--- config.mk ---
export PLATFORM = asap7
export DESIGN_NAME = bin_to_bcd_seq
export DESIGN_NICKNAME = d
export VERILOG_FILES = /design/src/rtl/bin_to_bcd_seq.sv
export SDC_FILE = /design/constraint.sdc
export NUM_CORES = 1
export LEC_CHECK = 0
export BUFFER_PORTS_ARGS = -buffer_cell BUFx4_ASAP7_75t_R
export CORE_MARGIN = 1
export CORE_UTILIZATION = 37
export CORNER = BC
export CTS_BUF_LIST = BUFx2_ASAP7_75t_R BUFx4_ASAP7_75t_R BUFx8_ASAP7_75t_R
export DETAILED_ROUTE_END_ITERATION = 16
export GPL_ROUTABILITY_DRIVEN = 0
export PLACE_DENSITY = 0.58
export SYNTH_ARGS = -nofsm -noshare
export SYNTH_HDL_FRONTEND = slang
export SYNTH_SLANG_ARGS = --single-unit
--- constraint.sdc ---
# times in ps, capacitances in fF
create_clock -name clk -period 206 [get_ports clk]
set_input_delay 30.9 -clock clk [delete_from_list [all_inputs] [get_ports clk]]
set_output_delay 30.9 -clock clk [all_outputs]
set_load 10 [all_outputs]
--- src/rtl/bin_to_bcd_seq.sv ---
// bin_to_bcd_seq: sequential double-dabble binary to packed BCD, one shift per clock.
// Optional macro BCD_BLANK_EN enables registered leading-zero blank flags.
module bin_to_bcd_seq #(
  parameter int W = 8,
  parameter int D = 3
) (
  input  logic           clk,
  input  logic           reset,
  input  logic           start,
  input  logic [W-1:0]   bin,
  output logic           busy,
  output logic           done,
  output logic [4*D-1:0] bcd,
  output logic [D-1:0]   blank
);
  localparam int SW = W + 4*D;
  localparam int CW = $clog2(W+1);
  localparam longint MAXV = (longint'(1) << W) - 1;
  localparam longint P10 = longint'(10) ** D;
  if (P10 <= MAXV) begin : g_bad_d
    $error("bin_to_bcd_seq: D too small for W");
  end
  typedef enum logic {IDLE, SHIFT} state_t;
  state_t state;
  logic [SW-1:0] sr, corr, nxt;
  logic [CW-1:0] cnt;
  assign busy = (state == SHIFT);
  always_comb begin
    corr = sr;
    for (int i = 0; i < D; i++)
      corr[W+4*i +: 4] = sr[W+4*i +: 4] >= 4'd5 ? sr[W+4*i +: 4] + 4'd3 : sr[W+4*i +: 4];
  end
  assign nxt = corr << 1;
`ifdef BCD_BLANK_EN
  logic [D-1:0] blank_nxt;
  logic z;
  always_comb begin
    blank_nxt = '0;
    z = 1'b1;
    for (int i = D-1; i >= 1; i--) begin
      z = z & (nxt[W+4*i +: 4] == 4'd0);
      blank_nxt[i] = z;
    end
  end
`else
  assign blank = '0;
`endif
  always_ff @(posedge clk) begin
    if (reset) begin
      state <= IDLE;
      sr    <= '0;
      cnt   <= '0;
      done  <= 1'b0;
      bcd   <= '0;
`ifdef BCD_BLANK_EN
      blank <= ~D'(1);
`endif
    end else begin
      done <= 1'b0;
      if (state == IDLE) begin
        if (start) begin
          sr    <= {{(4*D){1'b0}}, bin};
          cnt   <= CW'(W);
          state <= SHIFT;
        end
      end else begin
        sr  <= nxt;
        cnt <= cnt - CW'(1);
        if (cnt == CW'(1)) begin
          bcd   <= nxt[SW-1 -: 4*D];
          done  <= 1'b1;
          state <= IDLE;
`ifdef BCD_BLANK_EN
          blank <= blank_nxt;
`endif
        end
      end
    end
  end
endmodule

==> results.json, run 1 <==
{
  "status": "complete, no violations",
  "hold_slack_ps": 6.34,
  "io_pins": 28,
  "critPathRequiredTime_ps": 175,
  "gr-total-overflow": 0,
  "htreeDepth": 2,
  "clockRootBuffer": "BUFx2",
  "detail-route-antenna-nets": 0,
  "wl_m3_um": 206,
  "rrSetupSlack_ps": 27,
  "cp.arrival_ps": 162,
  "layout_setup_ws_ps": 12.7,
  "nFillCells": 357,
  "io_buffers": 24,
  "wl_um": 443,
  "clk_pin_slew_worst_paths_ps": 29,
  "setup_viol": 0,
  "hpwlAfterDp_um": 316,
  "dp_slack_ps": 34.0,
  "area_growth_pct": 15.4,
  "clk_path_buf_depth": 2,
  "start_util": 0.377,
  "mostFrequentLayoutCells": "DFFHQNx1 (38), BUFx4 (24), INVx1 (22)",
  "rsz0062_at_grt": "false",
  "clock_skew_ps": 3.59,
  "cts-buffers-inserted": 5,
  "synth_seq_area_share": 0.417,
  "hp-class": "in -> reg",
  "synth-seq-cells": 38,
  "async_reset_ff_frac": 0,
  "cp-endpoint": "busy",
  "tns_ps": 0,
  "start_kind": "flip-flop",
  "leakage_nw": 17.8,
  "cp-startpoint": "busy",
  "power.density_mw_per_mm2": 17400,
  "grtUsagem2": 0.118,
  "cts_sinks": 38,
  "finalCritPeriodShare": 0.938,
  "nets": 231,
  "die_area_sq_um": 110,
  "postCtsHoldBufs": 0,
  "drcViolationCount": 0,
  "synth_cell_type_count": 27,
  "r2r-end": "bcd[6]",
  "synth_cells": 196,
  "grtUsagem3": 0.0943,
  "routedWlPerCell_um": 1.57,
  "wl_m4_um": 29,
  "relSlewSlack": 0.808,
  "wl_m2_um": 193,
  "rows": 31,
  "fp.dieW_um": 10.5,
  "path_cells": "BUFx3 -> INVx2 -> BUFx4",
  "hold_viol": 0,
  "ir_drop_mv": 4.16,
  "critical-path-max-stage-delay_ps": 47,
  "grt_usage": 0.0508,
  "first_global_vias": 1610,
  "synth-main-ff-cell": "DFFHQNx1",
  "drv_cap": 0,
  "dr.first_iter.drc_count": 34,
  "worst_pin_slew_ps": 61.3,
  "postSynthAreaPerCell_sq_um": 0.136,
  "final_common_cell": "DFFHQNx1",
  "viasPerCell": 6.11,
  "die_h_um": 10.5,
  "cts_resized": 0,
  "seq_area_sq_um": 11.1,
  "use_m4": 0.0206,
  "tritoncts": "done",
  "layout-drive-gt1-share": 0.335,
  "cts_setup_buffers": 0,
  "reg2reg_from": "cnt[1]",
  "grt_max_degree": 25,
  "multi_input_area_sq_um": 13.0,
  "crit_slowest_cell": "DFFHQNx1",
  "crit_type": "reg -> out",
  "netlist_area_sq_um": 26.6,
  "dr.pass1.iters": 2,
  "busiest_layer": "M2",
  "reg2regPathDepth": 4,
  "period_minus_slack_ps": 193,
  "antenna_cells": 0,
  "vias": 1728,
  "clk_latency_ps": 40,
  "grt_pass1_wl_um": 724,
  "drv_slew": 0,
  "synth_warnings": 1,
  "coreArea_sq_um": 70.5,
  "maxClockFrequency_ghz": 5.17,
  "crit_fanout": 10,
  "cp-end-kind": "output pin"
}
logic make-up (layout without fill, tap and decap cells):
logic type,after synthesis,in the layout,share of synthesized area
other cells,1,3,0.00164
xor+xnor,4,4,0.0241
flops,38,38,0.417
buf+inv,39,62,0.0943
compound gates,64,64,0.292
simple gates,50,50,0.171
stage by stage:
stage | power (mW) | cell area [sq um] | std cells | util
after floorplan | 0.375 | 26.7 | 198 | -
after global placement | 0.385 | 30.0 | 275 | 0.426
after detailed placement | 0.385 | 30.0 | 275 | 0.426
after CTS | 0.536 | 30.7 | 283 | 0.435
after global routing | 0.545 | 30.7 | 283 | 0.435
final | 0.533 | 30.7 | 283 | 0.435
Yosys cell counts, types with 4 or more instances:
| cell type | number | area, sq um |
|---|---|---|
| AOI211x1 | 7 | 1.22 |
| INVx1 | 22 | 0.962 |
| AND2x2 | 6 | 0.525 |
| NAND2x1 | 19 | 1.66 |
| OR3x1 | 10 | 0.875 |
| AND3x1 | 4 | 0.350 |
| OA211x2 | 11 | 1.28 |
| DFFHQNx1 | 38 | 11.1 |
| BUFx2 | 10 | 0.729 |
| OAI22x1 | 16 | 2.33 |
| NOR2x1 | 5 | 0.437 |
| AO21x1 | 15 | 1.31 |
| OA21x2 | 9 | 0.919 |
critical path: cells and delay by family, from the launching register on:
family,cells,cell delay [ps]
flip-flops,1,47
buffers and inverters,3,72
worst min-delay path by stage:
stage                     slack (ps)       to  cells past startpoint  startpoint
after global placement            35   bcd[7]                      1      bcd[7]
after global routing               5   sr[19]                      2       reset
after detailed placement          35   bcd[7]                      1      bcd[7]
after floorplan                   34  bcd[11]                      1     bcd[11]
final                              6   sr[19]                      2       reset
after CTS                          5   sr[19]                      2       reset
area by class of cell:
cell class | count | area share
multi-input cells | 118 | 0.422
flip-flops and latches | 38 | 0.361
repair buffers | 29 | 0.0941
well taps | 62 | 0.0589
inverters | 25 | 0.0371
clock buffers | 6 | 0.0176
clock inverters | 2 | 0.00475
tie cells | 3 | 0.00428
power breakdown:
group / leakage [nW] / total, mW / switching, mW / internal, mW
combinational: 11.1 / 0.0771 / 0.0434 / 0.0337
sequential: 6.22 / 0.297 / 0.00893 / 0.288
clock: 0.468 / 0.160 / 0.100 / 0.0596
total: 17.8 / 0.533 / 0.152 / 0.381
sequential cells by signal, indices dropped and copies added, names as in the netlist:
| register | flops |
|---|---|
| bcd | 12 |
| busy | 1 |
| cnt | 4 |
| done | 1 |
| sr | 20 |
per-layer routing:
| layer | part of all wire | vias up |
|---|---|---|
| M1 | - | 710 |
| M2 | 0.44 | 916 |
| M3 | 0.47 | 79 |
| M4 | 0.065 | 23 |
| M5 | 0.032 | 0 |
| M6 | 0 | 0 |
| M7 | 0 | - |
(Power assumes the default switching activity.)
==> run 2: changes to the inputs <==
Settings changed: REMOVE_ABC_BUFFERS set to 1.
==> run 2 against run 1 <==
Compared with the run above:
- clock power shrank 5%
- power is 1.8% lower
- clock skew decreased by 0.43 ps
- combinational power fell by 4.3%
- setup slack lost 1.4 ps
- die area stayed put
- count of clock-buffer cells in the layout unchanged
- routed wire length is 0.45% higher
- non-clock buffer count is 2 lower
- critical path depth shrank 1
- maximum frequency down 0.74%
- largest cell class unchanged
==> results.json, run 2 (synthesized netlist as in run 1, its figures left out) <==
{
  "largest-register": "sr",
  "relSlewSlack": 0.802,
  "ir_drop_mv": 3.41,
  "hpwlAfterDp_um": 317,
  "maxClockFrequency_ghz": 5.14,
  "cp.arrival_ps": 164,
  "cts_setup_buffers": 0,
  "vias": 1690,
  "die_area_sq_um": 110,
  "hold_viol": 0,
  "setup_viol": 0,
  "rsz0062_at_grt": "false",
  "drv_cap": 0,
  "crit_type": "reg -> out",
  "htreeDepth": 2,
  "grt_max_degree": 25,
  "drv_slew": 0,
  "dr.pass1.iters": 3,
  "clk_latency_ps": 39,
  "clock_skew_ps": 3.16,
  "postCtsHoldBufs": 0,
  "layout-drive-gt1-share": 0.330,
  "nets": 229,
  "tritoncts": "done",
  "dr.first_iter.drc_count": 32,
  "first_global_vias": 1612,
  "seq_area_sq_um": 11.1,
  "status": "complete, no violations",
  "cts-buffers-inserted": 5,
  "viasPerCell": 6.04,
  "io_pins": 28,
  "nFillCells": 358,
  "hold_slack_ps": 6.26,
  "worst_pin_slew_ps": 63.3,
  "cts_resized": 1,
  "fp.dieW_um": 10.5,
  "critPathRequiredTime_ps": 175,
  "detail-route-antenna-nets": 0,
  "cts_sinks": 38,
  "start_kind": "flip-flop",
  "leakage_nw": 17.7,
  "top_regs": "sr (20), bcd (12), cnt (4)",
  "dpl-instance-area_sq_um": 29.8,
  "final_common_cell": "DFFHQNx1",
  "drcViolationCount": 0,
  "wl_um": 445,
  "period_minus_slack_ps": 195,
  "clk_pin_slew_worst_paths_ps": 27,
  "antenna_cells": 0,
  "mostFrequentLayoutCells": "DFFHQNx1 (37), BUFx4 (24), INVx1 (22)",
  "crit_fanout": 17,
  "start_util": 0.377,
  "clockRootBuffer": "BUFx2",
  "rows": 31,
  "finalCritPeriodShare": 0.945,
  "area_growth_pct": 14.6,
  "cp-end-kind": "output pin",
  "grt_usage": 0.0527,
  "grt_pass1_wl_um": 743,
  "largest_register_ffs": 20,
  "gr-total-overflow": 0,
  "final_cell_area_sq_um": 30.5,
  "coreArea_sq_um": 70.5,
  "io_buffers": 24,
  "die_h_um": 10.5,
  "multi_input_area_sq_um": 13.0,
  "clk_path_buf_depth": 2,
  "routedWlPerCell_um": 1.59,
  "hp-class": "in -> reg",
  "power.density_mw_per_mm2": 17200
}
-- run 2: cell count changes in the layout (fill, tap and decap cells not counted) --
cell | before | now
BUFx3 | 5 | 3
INVx2 | 4 | 2
INVx3 | 0 | 2
DFFHQNx1 | 38 | 37
DFFHQNx2 | 0 | 1
INVx4 | 1 | 0
-- run 2: metrics by stage --
stage	TNS (ps)	setup WS, ps	total power [mW]	util	cells
floorplan	-16.8	-3.51	0.362	-	184
global placement	0	37.2	0.383	0.423	273
detailed placement	0	35.2	0.383	0.423	273
CTS	0	0.368	0.527	0.432	280
global route	0	2.64	0.539	0.432	280
finish	0	11.3	0.524	0.432	280
-- run 2: path summary, 6_finish.rpt --
kind / cells past startpoint / slack, ps / startpoint / to
setup / recovery: 2 / 11 / busy / busy
hold / removal: 2 / 6 / reset / sr[11]
setup reg to reg: 4 / 32 / cnt[1] / bcd[6]
hold reg to reg: 1 / 36 / bcd[11] / bcd[11]
-- run 2: critical path: stages, from the launching register on --
cell and delay [ps]:
DFFHQNx2 62, INVx3 27, BUFx4 34
-- run 2: cell type report --
class | instances | share of cell area
repair buffers | 27 | 0.0890
clock buffers | 6 | 0.0177
clock inverters | 1 | 0.00239
tie cells | 3 | 0.00431
well taps | 62 | 0.0593
flip-flops and latches | 38 | 0.364
inverters | 25 | 0.0378
multi-input cells | 118 | 0.425
-- run 2: power by group --
| part | switching (mW) | internal (mW) |
|---|---|---|
| clock network | 0.0942 | 0.0574 |
| registers | 0.0105 | 0.288 |
| logic | 0.0415 | 0.0323 |
-- run 2: metal layers --
layer	vias to the layer above	wire [um]	global-route usage	share of wire
M3	59	216	0.102	0.49
M2	908	186	0.116	0.42
M4	18	31	0.0228	0.070
M5	0	11	0.0157	0.025
M6	0	0	0	0
M7	-	0	0	0
M1	705	-	-	-
==> run 3: changes to the inputs <==
Settings changed: CORE_UTILIZATION 37 to 59, PLACE_DENSITY 0.58 to 0.84.
==> run 3 against run 2 <==
Compared with the run above:
- worst hold slack improved by 1.4 ps
- global-route usage increased by 1.9 points
- sequential share of layout area increased by 0.42 points
- first-iteration DRC count increased by 44%
- die area decreased by 31%
- routed wire length decreased by 7.6%
- critical path type unchanged
- critical endpoint unchanged
- largest cell class unchanged
==> results.json, run 3 (synthesized netlist as in run 1, its figures left out) <==
{
  "status": "complete, no violations",
  "clk_path_buf_depth": 2,
  "largest-register": "sr",
  "switching_power_uw": 142,
  "tritoncts": "done",
  "p_seq_frac": 0.569,
  "drv_slew": 0,
  "drv_cap": 0,
  "io_pins": 28,
  "cts_sinks": 38,
  "cp_num_buf_inv": 2,
  "largest_register_ffs": 20,
  "die_h_um": 8.71,
  "layout-drive-gt1-share": 0.333,
  "hold_viol": 0,
  "power.density_mw_per_mm2": 17400,
  "crit_type": "reg -> out",
  "worst_pin_slew_ps": 63.9,
  "sw_frac_of_total": 0.271,
  "hp-class": "in -> reg",
  "area_growth_pct": 13.3,
  "p_comb_frac": 0.141,
  "maxClockFrequency_ghz": 5.18,
  "vias": 1704,
  "die_area_sq_um": 75.9,
  "top_regs": "sr (20), bcd (12), cnt (4)",
  "clock_skew_ps": 3.63,
  "htreeDepth": 2,
  "mostFrequentLayoutCells": "DFFHQNx1 (37), BUFx4 (24), INVx1 (22)",
  "detail-route-antenna-nets": 0,
  "clockRootBuffer": "BUFx2",
  "path_cells": "INVx3 -> BUFx4",
  "first_global_vias": 1608,
  "leakage_nw": 17.7,
  "p_int_uw": 382,
  "power_frac_clock": 0.290,
  "grt_max_degree": 25,
  "postCtsHoldBufs": 0,
  "crit_family": "buffers and inverters",
  "crit_fanout": 17,
  "ir_drop_mv": 3.02,
  "cp.arrival_ps": 162,
  "nets": 229,
  "antenna_cells": 0,
  "io_buffers": 24,
  "hpwlAfterDp_um": 305,
  "rsz0062_at_grt": "false",
  "period_minus_slack_ps": 193,
  "start_kind": "flip-flop",
  "finish.utilization": 0.700,
  "start_util": 0.618,
  "crit_slowest_cell": "DFFHQNx2",
  "drcViolationCount": 0,
  "final_cell_area_sq_um": 30.1,
  "grt_pass1_wl_um": 715,
  "fp.dieW_um": 8.71,
  "final_common_cell": "DFFHQNx1",
  "grt_usage": 0.0717,
  "nFillCells": 217,
  "dpl-instance-area_sq_um": 29.4,
  "cts-buffers-inserted": 5,
  "clk_pin_slew_worst_paths_ps": 25,
  "gr-total-overflow": 0,
  "viasPerCell": 6.38,
  "critPathRequiredTime_ps": 175,
  "dr.first_iter.drc_count": 46,
  "cp-end-kind": "output pin",
  "routedWlPerCell_um": 1.54,
  "dr.pass1.iters": 2,
  "clk_latency_ps": 39,
  "relSlewSlack": 0.800,
  "finalCritPeriodShare": 0.937,
  "coreArea_sq_um": 43.0,
  "critical-path-max-stage-delay_ps": 60,
  "rows": 24,
  "setup_viol": 0,
  "wl_um": 411
}
==> run 3: layout make-up <==
class,instances,area (sq um),share of cell area
multi-input cells,118,13.0,0.430
flip-flops and latches,38,11.1,0.368
repair buffers,27,2.71,0.0900
well taps,48,1.40,0.0465
inverters,25,1.15,0.0382
clock buffers,7,0.612,0.0203
tie cells,3,0.131,0.00436
clock inverters,1,0.0583,0.00194
==> run 3: stage by stage <==
step	setup TNS [ps]	setup slack, ps	instances	hold WS [ps]	total power [mW]
2_1_floorplan	-16.8	-3.51	184	25.6	0.362
4_1_cts	0	3.94	267	6.80	0.525
5_1_grt	0	5.47	267	4.53	0.536
3_3_place_gp	0	36.3	259	34.8	0.381
6_report	0	12.9	267	7.64	0.524
3_5_place_dp	0	34.1	259	35.0	0.383
==> run 3: metal layers <==
metal | vias to the layer above | track usage | wire length (um)
M1 | 706 | - | -
M2 | 907 | 0.149 | 154
M3 | 76 | 0.143 | 208
M4 | 15 | 0.0338 | 36
M5 | 0 | 0.0236 | 11
M6 | 0 | 0 | 0
M7 | - | 0 | 0
==> run 3: final timing paths <==
path                            startpoint  endpoint  slack [ps]  depth (start not counted)
worst max register to register      cnt[1]    bcd[2]          26                          4
worst min register to register     bcd[11]   bcd[11]          35                          1
worst min-delay path                 reset     sr[9]           8                          2
worst max-delay path                  busy      busy          13                          2
==> run 3: repair_timing <==
| item | in CTS | in global routing |
|---|---|---|
| gates cloned | 0 | 0 |
| resized for setup | 1 | 1 |
| setup buffers | 0 | 0 |
| endpoints found under the setup margin | 1 | 1 |
==> run 3: power groups by stage <==
stage	registers [mW]	clock network, mW	logic [mW]
finish	0.298	0.152	0.0739
global placement	0.309	0	0.0727
CTS	0.298	0.154	0.0742
global route	0.299	0.161	0.0769
detailed placement	0.309	0	0.0739
floorplan	0.310	0	0.0523
